<file path="src/rtl/loopback_pkg.sv">
// -----------------------------------------------------------------------------
// loopback_pkg
// Shared types and helpers for the loopback tester and its LFSR.
//   state_t      : tester FSM states (IDLE, RUN, DRAIN, DONE)
//   LFSR_TAPS    : feedback mask for x^8+x^6+x^5+x^4+1
//   LFSR_SEED    : value loaded at the start of every LFSR run
//   expected_rx  : transfer function of the loopback user module
//   lfsr_step    : one Fibonacci LFSR advance
// -----------------------------------------------------------------------------
package loopback_pkg;

   typedef enum logic [1:0] {
      IDLE  = 2'd0,
      RUN   = 2'd1,
      DRAIN = 2'd2,
      DONE  = 2'd3
   } state_t;

   localparam logic [7:0] LFSR_TAPS = 8'hB8;
   localparam logic [7:0] LFSR_SEED = 8'h01;

   // The loopback module returns the AND of the top nibble in bit 7 and
   // bit 0 replicated into bits 6..0.
   function automatic logic [7:0] expected_rx(input logic [7:0] t);
      return {&t[7:4], {7{t[0]}}};
   endfunction

   // Shift left, feedback bit is the parity of the tapped bits (7,5,4,3).
   function automatic logic [7:0] lfsr_step(input logic [7:0] s);
      return {s[6:0], ^(s & LFSR_TAPS)};
   endfunction

endpackage

</file>
<file path="src/rtl/lfsr8.sv">
// -----------------------------------------------------------------------------
// lfsr8
// 8-bit Fibonacci LFSR (x^8+x^6+x^5+x^4+1), period 255 from any nonzero seed.
//   clk, rst  : clock, asynchronous active-high reset (state -> LFSR_SEED)
//   load      : load seed (has priority over advance)
//   seed      : value to load
//   advance   : step the register once
//   state     : current LFSR value
// -----------------------------------------------------------------------------
module lfsr8
   import loopback_pkg::*;
(
   input  logic       clk,
   input  logic       rst,
   input  logic       load,
   input  logic [7:0] seed,
   input  logic       advance,
   output logic [7:0] state
);

   // NOTE: sequential state is always written with non-blocking assignments so
   // every register samples pre-edge values regardless of block ordering.
   always_ff @(posedge clk or posedge rst) begin
      if (rst) begin
         state <= LFSR_SEED;
      end else if (load) begin
         state <= seed;
      end else if (advance) begin
         state <= lfsr_step(state);
      end
   end

endmodule

</file>
<file path="src/rtl/loopback_tester.sv">
// -----------------------------------------------------------------------------
// loopback_tester
// Drives a stream of 8-bit vectors into the loopback path, compares each
// returned value LAT cycles later with the loopback transfer function and
// reports pass/fail, a saturating error count and the first failing vector.
//   clk, rst        : clock, asynchronous active-high reset
//   start           : one-cycle run request (ignored while busy)
//   mode            : 0 = counting pattern, 1 = LFSR pattern (sampled at start)
//   n_vec           : number of vectors in the run (sampled at start)
//   tx_data         : registered stimulus, 0 outside RUN
//   rx_data         : returned loopback value, synchronous to clk
//   busy            : run in progress (RUN or DRAIN)
//   done            : sticky completion flag
//   pass            : valid with done, 1 when no mismatch was seen
//   err_cnt         : saturating mismatch count
//   first_err_idx   : index of the first mismatching vector
//   first_err_rx    : rx_data seen at the first mismatch
// -----------------------------------------------------------------------------
module loopback_tester
   import loopback_pkg::*;
#(
   parameter int N_VEC_W = 16,
   parameter int LAT     = 2,
   parameter int ERR_W   = 8
) (
   input  logic               clk,
   input  logic               rst,
   input  logic               start,
   input  logic               mode,
   input  logic [N_VEC_W-1:0] n_vec,
   output logic [7:0]         tx_data,
   input  logic [7:0]         rx_data,
   output logic               busy,
   output logic               done,
   output logic               pass,
   output logic [ERR_W-1:0]   err_cnt,
   output logic [N_VEC_W-1:0] first_err_idx,
   output logic [7:0]         first_err_rx
);

   state_t               state_q, state_d;
   logic                 mode_q;
   logic [N_VEC_W-1:0]   n_vec_q;
   logic [N_VEC_W-1:0]   vec_idx;      // index of the vector currently on tx_data
   logic [N_VEC_W-1:0]   idx_inc;
   logic [3:0]           drain_cnt;
   logic                 first_seen;
   logic [7:0]           lfsr_q;

   // Check pipeline: stage 0 captures the vector on tx_data, stage LAT-1 is
   // compared against rx_data on the following edge.
   logic                 pipe_valid [LAT];
   logic [N_VEC_W-1:0]   pipe_idx   [LAT];
   logic [7:0]           pipe_exp   [LAT];

   logic                 accept;
   logic                 last_vec;
   logic                 drain_end;
   logic                 mismatch;
   logic [ERR_W-1:0]     err_nxt;

   assign accept    = start && (state_q == IDLE || state_q == DONE);
   assign last_vec  = (vec_idx == n_vec_q - N_VEC_W'(1));
   assign drain_end = (drain_cnt == 4'(LAT - 1));
   assign idx_inc   = vec_idx + N_VEC_W'(1);
   assign mismatch  = pipe_valid[LAT-1] && (rx_data != pipe_exp[LAT-1]);
   assign err_nxt   = (mismatch && err_cnt != '1) ? err_cnt + ERR_W'(1) : err_cnt;

   assign busy = (state_q == RUN) || (state_q == DRAIN);
   assign done = (state_q == DONE);

   lfsr8 u_lfsr (
      .clk     (clk),
      .rst     (rst),
      .load    (accept),
      .seed    (LFSR_SEED),
      .advance (state_q == RUN && !last_vec),
      .state   (lfsr_q)
   );

   always_comb begin
      // NOTE: default first so every path assigns state_d and no latch is inferred.
      state_d = state_q;
      unique case (state_q)
         IDLE, DONE: if (start) state_d = (n_vec == '0) ? DONE : RUN;
         RUN:        if (last_vec) state_d = DRAIN;
         DRAIN:      if (drain_end) state_d = DONE;
         default:    state_d = IDLE;
      endcase
   end

   always_ff @(posedge clk or posedge rst) begin
      if (rst) begin
         state_q <= IDLE;
      end else begin
         state_q <= state_d;
      end
   end

   always_ff @(posedge clk or posedge rst) begin
      if (rst) begin
         mode_q        <= 1'b0;
         n_vec_q       <= '0;
         vec_idx       <= '0;
         drain_cnt     <= '0;
         first_seen    <= 1'b0;
         tx_data       <= '0;
         pass          <= 1'b0;
         err_cnt       <= '0;
         first_err_idx <= '0;
         first_err_rx  <= '0;
         // NOTE: the check pipeline is cleared on reset so no stale entry can
         // be compared after a mid-run reset.
         for (int i = 0; i < LAT; i++) begin
            pipe_valid[i] <= 1'b0;
            pipe_idx[i]   <= '0;
            pipe_exp[i]   <= '0;
         end
      end else begin
         // tx_data is only a real vector while in RUN.
         pipe_valid[0] <= (state_q == RUN);
         pipe_idx[0]   <= vec_idx;
         pipe_exp[0]   <= expected_rx(tx_data);
         for (int i = 1; i < LAT; i++) begin
            pipe_valid[i] <= pipe_valid[i-1];
            pipe_idx[i]   <= pipe_idx[i-1];
            pipe_exp[i]   <= pipe_exp[i-1];
         end

         err_cnt <= err_nxt;
         if (mismatch && !first_seen) begin
            first_seen    <= 1'b1;
            first_err_idx <= pipe_idx[LAT-1];
            first_err_rx  <= rx_data;
         end

         unique case (state_q)
            RUN: begin
               if (last_vec) begin
                  tx_data   <= '0;
                  drain_cnt <= '0;
               end else begin
                  vec_idx <= idx_inc;
                  tx_data <= mode_q ? lfsr_step(lfsr_q) : idx_inc[7:0];
               end
            end
            DRAIN: begin
               drain_cnt <= drain_cnt + 4'd1;
               // The last vector is compared on this same edge, so use err_nxt.
               if (drain_end) pass <= (err_nxt == '0);
            end
            default: ;
         endcase

         if (accept) begin
            mode_q        <= mode;
            n_vec_q       <= n_vec;
            vec_idx       <= '0;
            err_cnt       <= '0;
            first_seen    <= 1'b0;
            first_err_idx <= '0;
            first_err_rx  <= '0;
            pass          <= (n_vec == '0);
            tx_data       <= (n_vec != '0 && mode) ? LFSR_SEED : 8'h00;
         end
      end
   end

endmodule

</file>
<file path="config.mk">
export PLATFORM = ihp-sg13g2
export DESIGN_NAME = loopback_tester
export DESIGN_NICKNAME = d
export VERILOG_FILES = /design/src/rtl/loopback_pkg.sv /design/src/rtl/lfsr8.sv /design/src/rtl/loopback_tester.sv
export SDC_FILE = /design/constraint.sdc
export NUM_CORES = 1
export LEC_CHECK = 0
export BUFFER_PORTS_ARGS = -buffer_cell sg13g2_buf_2
export CORE_ASPECT_RATIO = 0.5
export CORE_MARGIN = 20
export CORE_UTILIZATION = 30
export CTS_CLUSTER_SIZE = 5
export DETAILED_ROUTE_END_ITERATION = 8
export GPL_TIMING_DRIVEN = 0
export PLACE_DENSITY = 0.45
export SYNTH_ARGS = -nofsm -noshare
export SYNTH_HDL_FRONTEND = slang
export SYNTH_HIERARCHICAL = 1
export SYNTH_SLANG_ARGS = --single-unit
export TNS_END_PERCENT = 5
</file>
<file path="constraint.sdc">
create_clock -name clk -period 3.19 [get_ports clk]
set_input_delay 0.1595 -clock clk [delete_from_list [all_inputs] [get_ports clk]]
set_output_delay 0.1595 -clock clk [all_outputs]
set_load 0.05 [all_outputs]
</file>
* Yosys cells after proc, flatten, opt, wreduce, memory -nomap -nowiden *
Index checks and enable logic that the tools add are counted.

storage, ports and cells
  flip-flop bits (word level) = 139
  output and inout bits = 43
  logic and storage cells = 88

operators by class
  add/subtract/negate cells = 4
  eq/ne operators = 11
  multiplexer cells = 28
  reductions and logical operators = 27

operators with widths
  kind                                                  count
  two-way mux 16 bit                                    5
  two-way mux 8 bit                                     10
  adder 16 x 1 -> 16 bit (second input constant)        1
  equality test 16 bit                                  1
  zero test 16 bit                                      1
  nonzero test 16 bit                                   1
  subtractor 16 x 1 -> 16 bit (second input constant)   1
  nonzero test 2 bit                                    6
  adder 8 x 1 -> 8 bit (second input constant)          1
  zero test 8 bit                                       1
  two-way mux 2 bit                                     4
  inequality test 2 bit (second input constant)         4
  inequality test 8 bit                                 1
  inequality test 8 bit (second input constant)         1
  case mux 4 bit (2 select lines)                       1
  XOR reduction 8 bit                                   1
  logical AND 1 bit                                     6
  two-way mux 1 bit                                     6
  case mux 2 bit (3 select lines)                       1
  AND reduction 2 bit                                   3
  adder 4 x 1 -> 4 bit (second input constant)          1
  equality test 2 bit (second input constant)           2
  equality test 4 x 1 -> 1 bit (second input constant)  1
  two-way mux 4 bit                                     1
  7 further kinds                                       9

* Longest topological paths before layout *
Gate-level depths: netlist of the first run.

  depth after elaboration = 8
  mapped depth = 14
  depth with buffers taken out = 11

* Modules after synthesis *
The synthesis of the first run kept the hierarchy.

modules (own cells, without submodules)
  module           instances  cells each  area an instance (sq um)  seq. area each (sq um)
  loopback_tester  1          542         10193.1                   5829.7
  lfsr8            1          46          760.2                     391.9

* Least setup slack after synthesis of the first run *
No wires, ideal clock.

  kind = flip-flop to flip-flop
  start = reg n_vec_q[3]
  end = reg u_lfsr.state[1]
  library setup time = 122 ps
  data arrival time = 1767 ps
  required time = 3068 ps
  path slack = 1301 ps
  stages on the path, launching flop included = 15
  buffers on the path = 3
  cells stage by stage = dfrbpq_1 > buf_8 > or3_1 > nor4_2 > and3_1 > xnor2_1 > nor4_2 > nand2_2 > buf_8 > nand2_2 > buf_8 > inv_1 > inv_8 > mux2_1 > mux2_1

between the ends
  cells in the longest elaborated chain, start to end = 5

RTL lines
  what                                 line                    RTL
  start, declared                      loopback_tester.sv:43   logic [N_VEC_W-1:0] n_vec_q;
  start signal, assigned               loopback_tester.sv:157  n_vec_q <= n_vec;
  subtractor 16 x 1 -> 16 bit          loopback_tester.sv:63   assign last_vec = (vec_idx == n_vec_q - N_VEC_W'(1));
  equality test 16 bit                 loopback_tester.sv:63
  zero test 1 bit                      loopback_tester.sv:77   .advance (state_q == RUN && !last_vec),
  logical AND 1 bit                    loopback_tester.sv:77
  nonzero test 2 bit (no source line)  -
  end signal, assigned                 lfsr8.sv:29             state <= lfsr_step(state);
  end, declared                        lfsr8.sv:18             output logic [7:0] state

Every way passes these cells.
A chain may end at the register's enable or synchronous reset.

* Worst setup path in the final report of the first run *
  start = reg n_vec_q[4]
  end = reg u_lfsr.state[1]

The elaborated chain is that of the path after synthesis.

==> results.toml, run 1 <==
[clock_network]
clockBufferDepth = 3
cts.clk_slew.worst_paths_ns = 0.02
cts_resized = 0
cts_made_buffers = 49
h-tree-depth = 5
ctsRootBufferMaster = "buf_8"
clk_latency_ns = 0.36
postCtsSetupBuffers = 0
cts_tree = "built"
cts.sinks = 127

[global_route]
metal2_usage = 0.125
grt_pass1_vias = 5035
grt_max_degree = 17
grt_most_used_layer = "Metal2"
grt_pass1_wl_um = 34200
grt_use_metal3 = 0.0949
use_metal4 = 0
grt_antenna_before_repair = 0
track_usage = 0.0542
overflow = 0

[finish]
layout-drive-gt1-share = 0.192
finalNetCount = 811
final_common_cell = "dfrbpq_1"
final_cell_mix = "dfrbpq_1 (127), nand2_1 (81), buf_2 (75)"
stdcell_count = 782
areaGrowthSynthToFinish_pct = 26.5
final_area_um2 = 13900
antenna_cells = 0

[power]
peakVddDrop_mv = 11.0
swShare = 0.260
power.density_nw_per_um2 = 491
switchingPower_mw = 1.77
p_leak_nw = 1460
clkPwrFrac = 0.306
power.share.combinational = 0.239
p_seq_frac = 0.454
finalPower_mw = 6.80
power.internal_mw = 5.03

[floorplan]
coreArea_um2 = 35700
num_rows = 35
die_x_um = 310
tapCellCount = 0
ios = 71
start_util = 0.307
dieArea_um2 = 54300
die_h_um = 175

[worst_setup_path]
cp_common_cell = "buf_8"
crit_chain = "buf_8 > buf_1 > or3_1 > nor4_2 > and3_1 > xnor2_1 > nor4_2 > nand2_2 > buf_8 > nand2_2 > buf_8 > buf_1 > inv_1 > inv_8 > mux2_1 > mux2_1"
critPathKind = "flip-flop to flip-flop"
required_ns = 3.43
slowest_delay_ns = 0.33
endpoint_kind = "flip-flop"
crit_fanout = 8
slowest_stage = "nor4_2"
crit_path_start_kind = "flip-flop"
arrival_ns = 2.82

[placement]
dp_hpwl_um = 16900
place_area_um2 = 12000
io_buffers = 70
gp_congestion = 0.498
place_inst = 708

[timing]
rsz0062_at_grt = "false"
slew_headroom = 0.827
setup_violations = 0
fmax_ghz = 0.388
hold_viol_final = 0
fanout_violations = 1
period_minus_slack_ns = 2.58
final.setup.tns_ns = 0
worst_pin_slew_ns = 0.434
fin_skew_ns = 0.0131
finalCritPeriodShare = 0.808
finalMaxSlewViolations = 0

[detailed_routing]
vias = 4678
drc = 0
routedWlPerCell_um = 28.6
antenna_left = 0
first_pass_iters = 4
drt-vias-per-instance = 5.98
drt_iter0_markers = 149
wl_um = 22300

[status]
violations = "max-fanout violations"
status = "finished, violations left"

[yosys]
syn_avg_cell_area_um2 = 18.6
yosysSeqAreaShare = 0.568
yosysWarnings = 4
netlist_area_um2 = 11000
synth_seq_cells = 127
synthFlopType = "dfrbpq_1"
synthCells = 588
synthDistinctLibCells = 36

[run]
max_cap_violations = 0

[hold_path]
min_path_type = "input port to flip-flop"
## metal layers
metal	routed length, um	part of all wire
Metal5	0	0
Metal4	133	0.0060
Metal3	10700	0.48
Metal2	11500	0.52
## through the flow
stage,utilization,setup WS (ns),hold WS (ns)
3_3_place_gp,0.326,-0.298,0.186
5_1_grt,0.388,0.363,0.0621
2_1_floorplan,-,0.784,0.184
4_1_cts,0.388,0.580,0.0474
3_5_place_dp,0.335,0.608,0.184
6_report,0.388,0.612,0.0598
## Yosys cell counts, drive strengths merged (16+ instances only)
| cell | instances | share of area |
|---|---|---|
| a21oi | 52 | 0.043 |
| and2 | 16 | 0.013 |
| buf | 38 | 0.041 |
| dfrbpq | 127 | 0.57 |
| inv | 23 | 0.013 |
| mux2 | 26 | 0.043 |
| nand2 | 83 | 0.056 |
| nand3 | 17 | 0.014 |
| nor2 | 36 | 0.024 |
| nor4 | 16 | 0.021 |
| o21ai | 35 | 0.029 |
| xnor2 | 27 | 0.036 |
## path summary, 6_finish.rpt
check                        startpoint         endpoint  slack [ns]  depth (start not counted)
setup / recovery             n_vec_q[4]  u_lfsr/state[1]        0.61                         16
hold / removal                     mode           mode_q        0.06                          3
setup reg to reg             n_vec_q[4]  u_lfsr/state[1]        0.61                         16
hold reg to reg            pipe_idx[21]      pipe_idx[5]        0.18                          0
max in group asynchronous           rst      n_vec_q[13]        2.14                          6
min in group asynchronous           rst  u_lfsr/state[2]        0.20                          2
## sequential cells by signal, indices dropped and copies added, names as in the netlist, 4 cells and up
signal and count:
drain_cnt 4, err_cnt 8, first_err_idx 16, first_err_rx 8, n_vec_q 16, pipe_exp 4
pipe_idx 32, tx_data 8, u_lfsr/state 8, vec_idx 16
## power by group through the flow
| stage | combinational [mW] | clock [mW] | sequential [mW] |
|---|---|---|---|
| final | 1.63 | 2.08 | 3.09 |
| after global routing | 1.77 | 2.18 | 3.14 |
| after CTS | 1.65 | 2.11 | 3.09 |
| after detailed placement | 1.62 | 0 | 3.11 |
| after global placement | 1.57 | 0 | 3.12 |
| after floorplan | 0.932 | 0 | 3.33 |
## what timing repair did
item,in CTS,in global routing
hold buffers,24,0
setup endpoints to repair,0,0
endpoints found under the hold margin,24,0
## logic make-up after synthesis
logic type,after synthesis,synth area share
other,2,0.00133
AO/OA/AOI/OAI,98,0.0846
flip-flops,127,0.568
multiplexers,26,0.0431
buffers and inverters,61,0.0538
XOR/XNOR,40,0.0530
AND/OR/NAND/NOR,234,0.196
## critical path, delay by kind of cell (launching register included)
family	cells	cell delay (ns)
XOR/XNOR	1	0.09
multiplexers	2	0.27
AND/OR/NAND/NOR	6	1.06
buffers and inverters	7	0.85
flip-flops	1	0.18
## layout make-up
class	count	area, um2
plain buffers	38	452
clock buffers	49	1500
clock inverters	1	5.44
fillers	2213	21800
inverters	23	138
multi-input cells	398	4130
flip-flops and latches	127	6220
tie cells	8	58.1
repair buffers	138	1350
No activity file was read; power rests on OpenSTA's default activity.
==> run 2: changes to the inputs <==
Settings changed: PLACE_DENSITY 0.45 to 0.47.
Clock period 3.19 ns to 2.2 ns, I/O delays scaled along.
==> results.toml, run 2 (synthesis results as in run 1) <==
[global_route]
track_usage = 0.0546
grt_max_degree = 17
grt_pass1_wl_um = 34600
overflow = 0
grt_antenna_before_repair = 0
grt_pass1_vias = 5000

[power]
power.density_nw_per_um2 = 707
p_leak_nw = 1460
peakVddDrop_mv = 13.6

[floorplan]
dieArea_um2 = 54300
num_rows = 35
ios = 71
tapCellCount = 0
coreArea_um2 = 35700
start_util = 0.307
die_h_um = 175
die_x_um = 310

[detailed_routing]
vias = 4660
metal4_length_um = 110
wl_um = 22200
drt_iter0_markers = 160
routedWlPerCell_um = 28.3
wl_metal3_um = 10300
wl_metal2_um = 11800
drc = 0
drt-vias-per-instance = 5.93
first_pass_iters = 4
top_layer = "Metal4"
antenna_left = 0

[timing]
fanout_violations = 1
fmax_ghz = 0.490
worst_pin_slew_ns = 0.483
slew_headroom = 0.808
final.setup.tns_ns = 0
worst_slack_ns = 0.158
finalMaxSlewViolations = 0
finalCritPeriodShare = 0.928
period_minus_slack_ns = 2.04
hold_viol_final = 0
setup_violations = 0
fin_skew_ns = 0.0148
rsz0062_at_grt = "false"

[run]
max_cap_violations = 0

[placement]
place_inst = 708
io_buffers = 70
dp_slack_ns = -0.379
dp_hpwl_um = 16700
gp_congestion = 0.488

[status]
violations = "max-fanout violations"
status = "finished, violations left"

[clock_network]
clk_latency_ns = 0.36
cts_made_buffers = 49
cts_tree = "built"
cts.sinks = 127
ctsRootBufferMaster = "buf_8"
h-tree-depth = 5
clockBufferDepth = 3
cts.clk_slew.worst_paths_ns = 0.02

[worst_setup_path]
r2r_start = "n_vec_q[5]"
critPathKind = "flip-flop to flip-flop"
endpoint_kind = "flip-flop"
startpoint = "n_vec_q[5]"
required_ns = 2.44
arrival_ns = 2.28
crit_fanout = 8
crit_path_start_kind = "flip-flop"

[finish]
largest-register = "pipe_idx"
fillers = 2189
areaGrowthSynthToFinish_pct = 27.2
stdcell_count = 786
largest_register_ffs = 32
seq_area_um2 = 6220
finalNetCount = 815
final_common_cell = "dfrbpq_1"
final_cell_mix = "dfrbpq_1 (127), buf_2 (83), nand2_1 (80)"
antenna_cells = 0
multiInputGateArea_um2 = 4130
layout-drive-gt1-share = 0.210

[hold_path]
hp-start = "mode"
min_path_type = "input port to flip-flop"
==> run 2: changes by cell type in the layout (fill, tap and decap cells not counted), moves of 2 or more <==
cell,before,now
inv_1,23,21
buf_2,75,83
buf_1,64,56
buf_4,5,9
==> run 2: path summary, 6_finish.rpt <==
path | to | slack, ns | cells past startpoint
max in group asynchronous | pipe_idx[20] | 1.30 | 6
min in group asynchronous | u_lfsr/state[1] | 0.16 | 2
setup / recovery | u_lfsr/state[1] | 0.16 | 16
hold reg to reg | pipe_idx[4] | 0.18 | 0
setup reg to reg | u_lfsr/state[1] | 0.16 | 16
hold / removal | mode_q | 0.02 | 3
==> run 2: timing repair <==
item                                   4_1_cts  5_1_grt
gates resized for setup                      8        9
hold buffers                                24        0
pin swaps                                    3        2
setup buffers                                3        1
endpoints found under the hold margin       24        0
setup endpoints to repair                   44       45
==> run 2: critical path, stage by stage (launching register included) <==
cell	delay, ns
dfrbpq_1	0.16
buf_4	0.07
buf_1	0.13
or3_1	0.18
nor4_2	0.18
and3_1	0.18
xnor2_1	0.09
nor4_2	0.17
nand2_2	0.08
buf_8	0.09
nand2_2	0.03
buf_8	0.07
buf_4	0.12
inv_4	0.06
inv_8	0.04
mux2_1	0.16
mux2_1	0.11
==> run 2: final cells by class <==
type | count | area share
flip-flops and latches | 127 | 0.446
multi-input cells | 398 | 0.296
clock buffers | 49 | 0.108
repair buffers | 142 | 0.102
plain buffers | 38 | 0.0324
inverters | 23 | 0.0104
tie cells | 8 | 0.00417
clock inverters | 1 | 0.000391
==> run 2: where the power goes <==
group | switching [mW] | total [mW] | internal [mW]
registers | 0.328 | 4.48 | 4.15
logic | 1.36 | 2.37 | 1.01
clock network | 0.861 | 3.01 | 2.15
total | 2.55 | 9.86 | 7.31
==> run 2: layer usage <==
layer,vias to the layer above,track usage
Metal5,-,0
Metal4,0,0
Metal2,2124,0.130
Metal3,25,0.0927
Metal1,2511,-
==> run 2: per-stage QoR <==
stage                     total power, mW  hold WS [ns]  cell area (um2)   util
final                                9.86        0.0248            13900  0.390
after global routing                 10.3        0.0329            13900  0.390
after CTS                            9.93        0.0122            13900  0.389
after detailed placement             6.85         0.184            12000  0.335
after global placement               6.78         0.185            11600  0.326
after floorplan                      6.17         0.184            11000      -
==> run 3: changes to the inputs <==
Settings changed: CORE_UTILIZATION 30 to 52, PLACE_DENSITY 0.47 to 0.75.
==> results.toml, run 3 (synthesis results as in run 1) <==
[status]
status = "finished, violations left"
violations = "max-fanout violations"

[placement]
dp_hpwl_um = 15200
place_area_um2 = 12000
dp_slack_ns = -0.340
gp_congestion = 0.515
io_buffers = 70

[worst_setup_path]
arrival_ns = 2.34
critPathKind = "flip-flop to flip-flop"
r2r_start = "n_vec_q[4]"
rr_worst_depth = 16
crit_path_start_kind = "flip-flop"
required_ns = 2.44
startpoint = "n_vec_q[4]"
rr_endpoint = "u_lfsr/state[1]"
endpoint_kind = "flip-flop"
crit_chain = "buf_8 > buf_2 > or3_1 > nor4_2 > xnor2_1 > nand3_1 > nor4_2 > nand2_2 > buf_8 > nand2_2 > buf_8 > buf_4 > inv_4 > inv_8 > mux2_1 > mux2_1"
crit_fanout = 8
slowest_delay_ns = 0.22
slowest_stage = "nor4_2"
cp_common_cell = "buf_8"
r2r_slack_ns = 0.11

[timing]
rsz0062_at_grt = "false"
hold_viol_final = 0
slew_headroom = 0.826
fmax_ghz = 0.477
setup_violations = 0
fin_skew_ns = 0.0150
period_minus_slack_ns = 2.09
finalCritPeriodShare = 0.952
final.setup.tns_ns = 0
worst_slack_ns = 0.105
fanout_violations = 1
finalMaxSlewViolations = 0
worst_pin_slew_ns = 0.435

[clock_network]
cts.sinks = 127
clockBufferDepth = 3
cts_tree = "built"
ctsRootBufferMaster = "buf_8"
cts.clk_slew.worst_paths_ns = 0.03
clk_latency_ns = 0.37
cts_made_buffers = 49
h-tree-depth = 5

[detailed_routing]
first_pass_iters = 4
vias = 4862
routedWlPerCell_um = 26.7
wl_um = 21000
antenna_left = 0
drc = 0
drt-vias-per-instance = 6.17
drt_iter0_markers = 255

[finish]
largest-register = "pipe_idx"
layout-drive-gt1-share = 0.209
largest_register_ffs = 32
final_common_cell = "dfrbpq_1"
final_cell_mix = "dfrbpq_1 (127), buf_2 (86), nand2_1 (80)"
final_area_um2 = 13900
antenna_cells = 0
fillers = 900
areaGrowthSynthToFinish_pct = 27.2
finalNetCount = 817

[floorplan]
ios = 71
start_util = 0.544
die_h_um = 143
dieArea_um2 = 35000
tapCellCount = 0
num_rows = 26
coreArea_um2 = 20100
die_x_um = 245

[global_route]
track_usage = 0.0796
overflow = 0
grt_antenna_before_repair = 0
grt_pass1_wl_um = 32300
grt_pass1_vias = 4951
grt_max_degree = 17

[run]
max_cap_violations = 0

[power]
peakVddDrop_mv = 7.04
power.density_nw_per_um2 = 709
p_leak_nw = 504
finalPower_mw = 9.88

[hold_path]
min_path_type = "input port to flip-flop"
holdPathEnd = "mode_q"
worstHoldPathCells = 3
hp-start = "mode"
## run 3: report_power, final
group          total (mW)  internal [mW]  switching (mW)
Combinational        2.40           1.01            1.39
Sequential           4.48           4.15           0.335
Clock                3.00           2.15           0.853
## run 3: through the flow
step / utilization / hold WS [ns] / std cells
6_report: 0.692 / 0.0238 / 788
5_1_grt: 0.692 / 0.0136 / 788
4_1_cts: 0.690 / 0.0128 / 786
3_5_place_dp: 0.594 / 0.184 / 709
3_3_place_gp: 0.578 / 0.184 / 664
2_1_floorplan: - / 0.184 / 594
## run 3: worst max-delay path by stage
stage,end,depth (start not counted),slack (ns)
2_1_floorplan,u_lfsr/state[1],14,0.31
3_3_place_gp,u_lfsr/state[1],14,0.06
3_5_place_dp,u_lfsr/state[1],16,-0.34
4_1_cts,u_lfsr/state[1],16,0.004
5_1_grt,u_lfsr/state[1],16,0.0004
6_report,u_lfsr/state[1],16,0.11
## run 3: critical path: cells and delay by family, from the launching register on
| family | cells | cell delay [ns] |
|---|---|---|
| buf+inv | 7 | 0.58 |
| mux | 2 | 0.26 |
| xor+xnor | 1 | 0.15 |
| simple gates | 6 | 0.82 |
| flops | 1 | 0.18 |
## run 3: layer usage
metal	track usage	wire length (um)	up-vias
Metal5	0	21	-
Metal4	0.000784	447	4
Metal3	0.132	9780	93
Metal2	0.194	10800	2268
Metal1	-	-	2497
## run 3: cell type report
type                    instances  area [um2]  share of cell area
flip-flops and latches        127        6220               0.446
plain buffers                  38         452              0.0324
inverters                      23         145              0.0104
clock buffers                  49        1500               0.108
tie cells                       8        58.1             0.00417
clock inverters                 1        5.44            0.000391
multi-input cells             398        4130               0.296
repair buffers                144        1420               0.102
## run 3: repair_timing
action | CTS | global route
gates resized for setup | 6 | 8
endpoints found under the setup margin | 26 | 28
setup buffers | 3 | 2
pin swaps | 2 | 3
hold buffers | 24 | 0
hold endpoints to repair | 24 | 0
